`src/rtl/depuncture_wifi_param.sv`:
```
// -----------------------------------------------------------------------------
// depuncture_wifi_param
//
// Soft-decision depuncturer between the WiFi deinterleaver and the Viterbi
// decoder. Consumes one signed soft symbol per beat, re-inserts erasures
// following the 802.11 puncturing pattern of the frame's code rate, and emits
// one (A,B) coded pair per beat with per-bit erasure flags.
//
// Ports:
//   clk        rising-edge clock
//   reset      synchronous, active-high reset
//   mode       code rate 0=1/2 1=2/3 2=3/4 3=5/6, sampled on the first
//              accepted symbol of a frame only
//   in_valid   in_data / in_last valid
//   in_ready   block can accept a symbol this cycle (combinational)
//   in_data    received soft symbol, signed, SOFT_W bits
//   in_last    final symbol of the frame
//   out_valid  output pair valid
//   out_ready  downstream accepts the pair
//   out_a/b    soft bits for encoder outputs A and B, 0 when erased
//   out_era_a/b  the corresponding bit was punctured or padded
//   out_last   final pair of the frame
// -----------------------------------------------------------------------------
module depuncture_wifi_param #(
  parameter int SOFT_W = 4
) (
  input  logic                     clk,
  input  logic                     reset,
  input  logic [1:0]               mode,
  input  logic                     in_valid,
  output logic                     in_ready,
  input  logic signed [SOFT_W-1:0] in_data,
  input  logic                     in_last,
  output logic                     out_valid,
  input  logic                     out_ready,
  output logic signed [SOFT_W-1:0] out_a,
  output logic signed [SOFT_W-1:0] out_b,
  output logic                     out_era_a,
  output logic                     out_era_b,
  output logic                     out_last
);

  typedef enum logic [1:0] {
    PT_FULL   = 2'd0,
    PT_A_ONLY = 2'd1,
    PT_B_ONLY = 2'd2
  } pair_type_e;

  // Pair type at pattern index p for a given rate.
  //   1/2: [FULL]
  //   2/3: [FULL, A_ONLY]
  //   3/4: [FULL, A_ONLY, B_ONLY]
  //   5/6: [FULL, A_ONLY, B_ONLY, A_ONLY, B_ONLY]
  function automatic pair_type_e pair_type(input logic [1:0] m,
                                           input logic [2:0] p);
    pair_type_e t;
    t = PT_FULL;
    if (p != 3'd0) begin
      case (m)
        2'd1:    t = PT_A_ONLY;
        2'd2:    t = (p == 3'd1) ? PT_A_ONLY : PT_B_ONLY;
        // Odd indices 1 and 3 keep A, even indices 2 and 4 keep B.
        2'd3:    t = p[0] ? PT_A_ONLY : PT_B_ONLY;
        default: t = PT_FULL;
      endcase
    end
    return t;
  endfunction

  // Last valid pattern index for a given rate (period length minus one).
  function automatic logic [2:0] last_index(input logic [1:0] m);
    logic [2:0] l;
    case (m)
      2'd0:    l = 3'd0;
      2'd1:    l = 3'd1;
      2'd2:    l = 3'd2;
      default: l = 3'd4;
    endcase
    return l;
  endfunction

  function automatic logic [2:0] next_index(input logic [1:0] m,
                                            input logic [2:0] p);
    return (p >= last_index(m)) ? 3'd0 : p + 3'd1;
  endfunction

  // Control state
  logic                     frame_active_q, frame_active_d;
  logic [1:0]               mode_q, mode_d;
  logic [2:0]               p_q, p_d;
  logic                     half_q, half_d;

  // Held A soft bit of a FULL pair waiting for its B
  logic signed [SOFT_W-1:0] hold_q, hold_d;

  // Output register
  logic                     out_valid_q, out_valid_d;
  logic signed [SOFT_W-1:0] out_a_q, out_a_d;
  logic signed [SOFT_W-1:0] out_b_q, out_b_d;
  logic                     era_a_q, era_a_d;
  logic                     era_b_q, era_b_d;
  logic                     last_q, last_d;

  logic                     accept;
  logic [1:0]               cur_mode;
  logic [2:0]               cur_p;
  logic                     cur_half;
  pair_type_e               cur_type;

  // The output register can take a new pair whenever it is empty or being
  // drained this cycle, so a full stream runs without bubbles.
  assign in_ready = !reset && (!out_valid_q || out_ready);
  assign accept   = in_valid && in_ready;

  // A symbol arriving outside a frame opens one: the live mode input and a
  // zero pattern index apply to it directly.
  assign cur_mode = frame_active_q ? mode_q : mode;
  assign cur_p    = frame_active_q ? p_q : 3'd0;
  assign cur_half = frame_active_q && half_q;
  assign cur_type = pair_type(cur_mode, cur_p);

  // ---- stage: symbol acceptance -> pair assembly / output register load ----
  always_comb begin
    frame_active_d = frame_active_q;
    mode_d         = mode_q;
    p_d            = p_q;
    half_d         = half_q;
    hold_d         = hold_q;

    out_valid_d    = out_valid_q && !out_ready;
    out_a_d        = out_a_q;
    out_b_d        = out_b_q;
    era_a_d        = era_a_q;
    era_b_d        = era_b_q;
    last_d         = last_q;

    if (accept) begin
      frame_active_d = !in_last;
      mode_d         = cur_mode;

      unique case (cur_type)
        PT_FULL: begin
          if (cur_half) begin
            out_valid_d = 1'b1;
            out_a_d     = hold_q;
            out_b_d     = in_data;
            era_a_d     = 1'b0;
            era_b_d     = 1'b0;
            last_d      = in_last;
            half_d      = 1'b0;
            p_d         = next_index(cur_mode, cur_p);
          end else if (in_last) begin
            // Frame ends on an A with no partner: pad B as an erasure.
            out_valid_d = 1'b1;
            out_a_d     = in_data;
            out_b_d     = '0;
            era_a_d     = 1'b0;
            era_b_d     = 1'b1;
            last_d      = 1'b1;
            half_d      = 1'b0;
            p_d         = cur_p;
          end else begin
            // First half only parks A; the output register is untouched.
            hold_d = in_data;
            half_d = 1'b1;
            p_d    = cur_p;
          end
        end
        PT_A_ONLY: begin
          out_valid_d = 1'b1;
          out_a_d     = in_data;
          out_b_d     = '0;
          era_a_d     = 1'b0;
          era_b_d     = 1'b1;
          last_d      = in_last;
          half_d      = 1'b0;
          p_d         = next_index(cur_mode, cur_p);
        end
        PT_B_ONLY: begin
          out_valid_d = 1'b1;
          out_a_d     = '0;
          out_b_d     = in_data;
          era_a_d     = 1'b1;
          era_b_d     = 1'b0;
          last_d      = in_last;
          half_d      = 1'b0;
          p_d         = next_index(cur_mode, cur_p);
        end
        default: begin
          half_d = 1'b0;
          p_d    = 3'd0;
        end
      endcase

      if (in_last) begin
        p_d    = 3'd0;
        half_d = 1'b0;
      end
    end
  end

  // ---- stage: registered state and outputs ----
  always_ff @(posedge clk) begin
    if (reset) begin
      frame_active_q <= 1'b0;
      mode_q         <= 2'd0;
      p_q            <= 3'd0;
      half_q         <= 1'b0;
      out_valid_q    <= 1'b0;
      out_a_q        <= '0;
      out_b_q        <= '0;
      era_a_q        <= 1'b0;
      era_b_q        <= 1'b0;
      last_q         <= 1'b0;
    end else begin
      frame_active_q <= frame_active_d;
      mode_q         <= mode_d;
      p_q            <= p_d;
      half_q         <= half_d;
      out_valid_q    <= out_valid_d;
      out_a_q        <= out_a_d;
      out_b_q        <= out_b_d;
      era_a_q        <= era_a_d;
      era_b_q        <= era_b_d;
      last_q         <= last_d;
    end
  end

  // The held A is only meaningful while half_q is set, so it needs no reset.
  always_ff @(posedge clk) begin
    hold_q <= hold_d;
  end

  assign out_valid = out_valid_q;
  assign out_a     = out_a_q;
  assign out_b     = out_b_q;
  assign out_era_a = era_a_q;
  assign out_era_b = era_b_q;
  assign out_last  = last_q;

endmodule

```
`config.mk`:
```
export PLATFORM = asap7
export DESIGN_NAME = depuncture_wifi_param
export DESIGN_NICKNAME = d
export VERILOG_FILES = /design/src/rtl/depuncture_wifi_param.sv
export SDC_FILE = /design/constraint.sdc
export NUM_CORES = 1
export LEC_CHECK = 0
export BUFFER_PORTS_ARGS = -buffer_cell BUFx2_ASAP7_75t_R
export CAP_MARGIN = 20
export CORE_MARGIN = 1.5
export CORE_UTILIZATION = 49
export CORNER = TC
export CTS_CLUSTER_DIAMETER = 30
export DETAILED_ROUTE_END_ITERATION = 6
export HOLD_SLACK_MARGIN = 3.0
export PLACE_DENSITY = 0.72
export SKIP_LAST_GASP = 1
export SYNTH_ARGS = -nofsm -noshare
export SYNTH_HDL_FRONTEND = slang
export SYNTH_SLANG_ARGS = --single-unit
```
`constraint.sdc`:
```
# times in ps, capacitances in fF
create_clock -name clk -period 264 [get_ports clk]
set_input_delay 39.6 -clock clk [delete_from_list [all_inputs] [get_ports clk]]
set_output_delay 39.6 -clock clk [all_outputs]
set_load 2 [all_outputs]
```
==> results_dict.tcl <==
set metrics [dict create \
    grt_pass1_vias 1355 \
    die_width_um 9.34 \
    num-nets-final 197 \
    cts_made_buffers 3 \
    clock.fmax_mhz 3960 \
    synth_cell_types 32 \
    grt_usage_pct 5.27 \
    fin_crit_sh_pct 95.7 \
    critPathLaunchType "register" \
    synth.area.top_cells "DFFHQNx1 34%, NAND2x1 7.5%, OA211x2 6.5%" \
    slew_headroom_pct 81.7 \
    worstPathArrival_ps 296 \
    grt_use_m3_pct 10.0 \
    port_buffers 23 \
    rsz0062_at_grt "false" \
    grt_use_m4_pct 1.96 \
    finalWorstPathRequiredPeriod_ps 253 \
    hold_viol_final 0 \
    wl_um 363 \
    ir_drop_uv 3900 \
    root_buffer "BUFx2" \
    synth-async-reset-ratio_pct 0 \
    wl_per_cell_um 1.57 \
    drt_first_pass_iters 2 \
    mappedNetlistArea_um2 19.7 \
    cts_max_path_buffers 2 \
    initial_utilization_pct 50.3 \
    grtUsagem2_pct 11.5 \
    synth-seq-cells 23 \
    gp_congestion 0.492 \
    antennaDiodeCount 0 \
    drtIter0Drc 46 \
    setup_ws_ps 11.4 \
    drv_cap 0 \
    ys_top_cells_by_count "26 x INVx1, 23 x DFFHQNx1, 17 x NAND2x1" \
    crit_required_ps 307 \
    grt_max_degree 19 \
    p_per_area_mw_per_mm2 10900 \
    clk_latency_ps 51 \
    skew_ps 5.48 \
    p_leak_uw 0.0207 \
    final-setup-viol-count 0 \
    seq_area_frac_synth_pct 34.0 \
    grt.busiest_layer "M2" \
    holdWs_ps 6.51 \
    cts_max_level 1 \
    rows 23 \
    status "complete, no violations" \
    worstSetupEndpointType "register" \
    fp.dieH_um 9.34 \
    clock-sinks 23 \
    ys_warn_count 1 \
    num_vias 1457 \
    cp_max_fo 5 \
    cts_tree "done" \
    io_pins 24 \
    reg2reg_slack_ps 11 \
    cts_setup_buffers 0 \
    dp_hpwl_um 287 \
    hp-class "input port to register" \
    grt-ovfl-total 0 \
    maxSlewViolCount 0 \
    area.growth.synth_to_final_pct 17.5 \
    fin_tns_setup_ps 0 \
    die-area_um2 87.3 \
    yosysMostFrequentCell "INVx1" \
    final_antenna_net_count 0 \
    viasPerCell 6.31 \
    syn_inst 157 \
    route.detailed.drc 0 \
    core_area_um2 39.2 \
    critPathKind "register to register" \
    path_clk_slew_ps 44 \
    synth_fp_nets 168 \
    synth_ff_type "DFFHQNx1" \
    post-place-ws_ps 9.51 \
    syn_area_per_cell_um2 0.126 \
    synth_top_cell_by_area "DFFHQNx1" \
    yosys.area.top_type_share_pct 34.0 \
    drive_above_1_share_pct 43.8 \
    tightest_slew_ps 58.5 \
    grt_pass1_wl_um 609 \
]
-- critical path, stage by stage (launching register included) --
cell      delay (ps)
DFFHQNx1          74
INVx1             33
OA21x2            39
AND5x1            44
OA31x2            29
OA31x2            26
-- per-layer routing --
layer,up-vias,wire (um)
M5,0,16
M7,-,0
M6,0,0
M2,766,137
M1,590,-
M4,18,41
M3,83,168
-- worst paths after layout --
path,from,endpoint,depth (start not counted)
setup / recovery,frame_active_q,p_q[1],5
hold / removal,in_data[0],hold_q[0],2
setup reg to reg,frame_active_q,p_q[1],5
hold reg to reg,out_era_b,out_era_b,1
-- cell type report --
type,instances,area (um2)
Fill cell,181,16.1
Timing Repair Buffer,35,2.84
Inverter,27,1.24
Tap cell,46,1.34
Sequential cell,23,6.71
Clock buffer,4,0.656
Multi-Input combinational cell,96,10.4
-- metrics by stage --
| stage | total power, uW | std cells | area, um2 | util [%] |
|---|---|---|---|---|
| 2_1_floorplan | 165 | 157 | 19.7 | - |
| 5_1_grt | 260 | 231 | 23.2 | 59.1 |
| 3_3_place_gp | 174 | 227 | 22.5 | 57.4 |
| 4_1_cts | 255 | 231 | 23.2 | 59.0 |
| 6_report | 253 | 231 | 23.2 | 59.1 |
| 3_5_place_dp | 174 | 227 | 22.5 | 57.4 |
-- flip-flops by register name, summed over array words and instances, names as in the netlist --
signal and count:
frame_active_q 1, half_q 1, hold_q 4, mode_q 2
out_a 4, out_b 4, out_era_a 1, out_era_b 1
out_last 1, out_valid 1, p_q 3
-- cell families (layout without fill, tap and decap cells) --
group	after synthesis	count (layout)	share of synthesized area [%]
and+or+nand+nor	46	46	23.1
AOI/OAI and AO/OA	50	50	29.5
buffers and inverters	38	66	13.4
DFF	23	23	34.0
-- power by group --
group	leakage (uW)	total (uW)	switching, uW	internal [uW]
logic	0.0147	52.0	26.4	25.6
registers	0.00513	118	5.64	112
clock network	0.000921	83.6	34.3	49.2
total	0.0207	253	66.3	187
-- cell usage in the layout, fill, tap and decap left out, types with 4 or more instances in the layout --
master    netlist  final
OA21x2         10     10
OA211x2        11     11
NAND2x1        17     17
OAI21x1         5      5
AO21x1         11     11
BUFx2           2     26
DFFHQNx1       23     23
AO32x2          4      4
BUFx3           0     10
NOR2x1          4      4
AND2x2          7      7
OR2x2           4      4
INVx1          26     26
-- what timing repair did --
action	4_1_cts	5_1_grt
setup endpoints to repair	0	4
hold buffers	0	0
resized for setup	0	1
(Power assumes the default switching activity.)
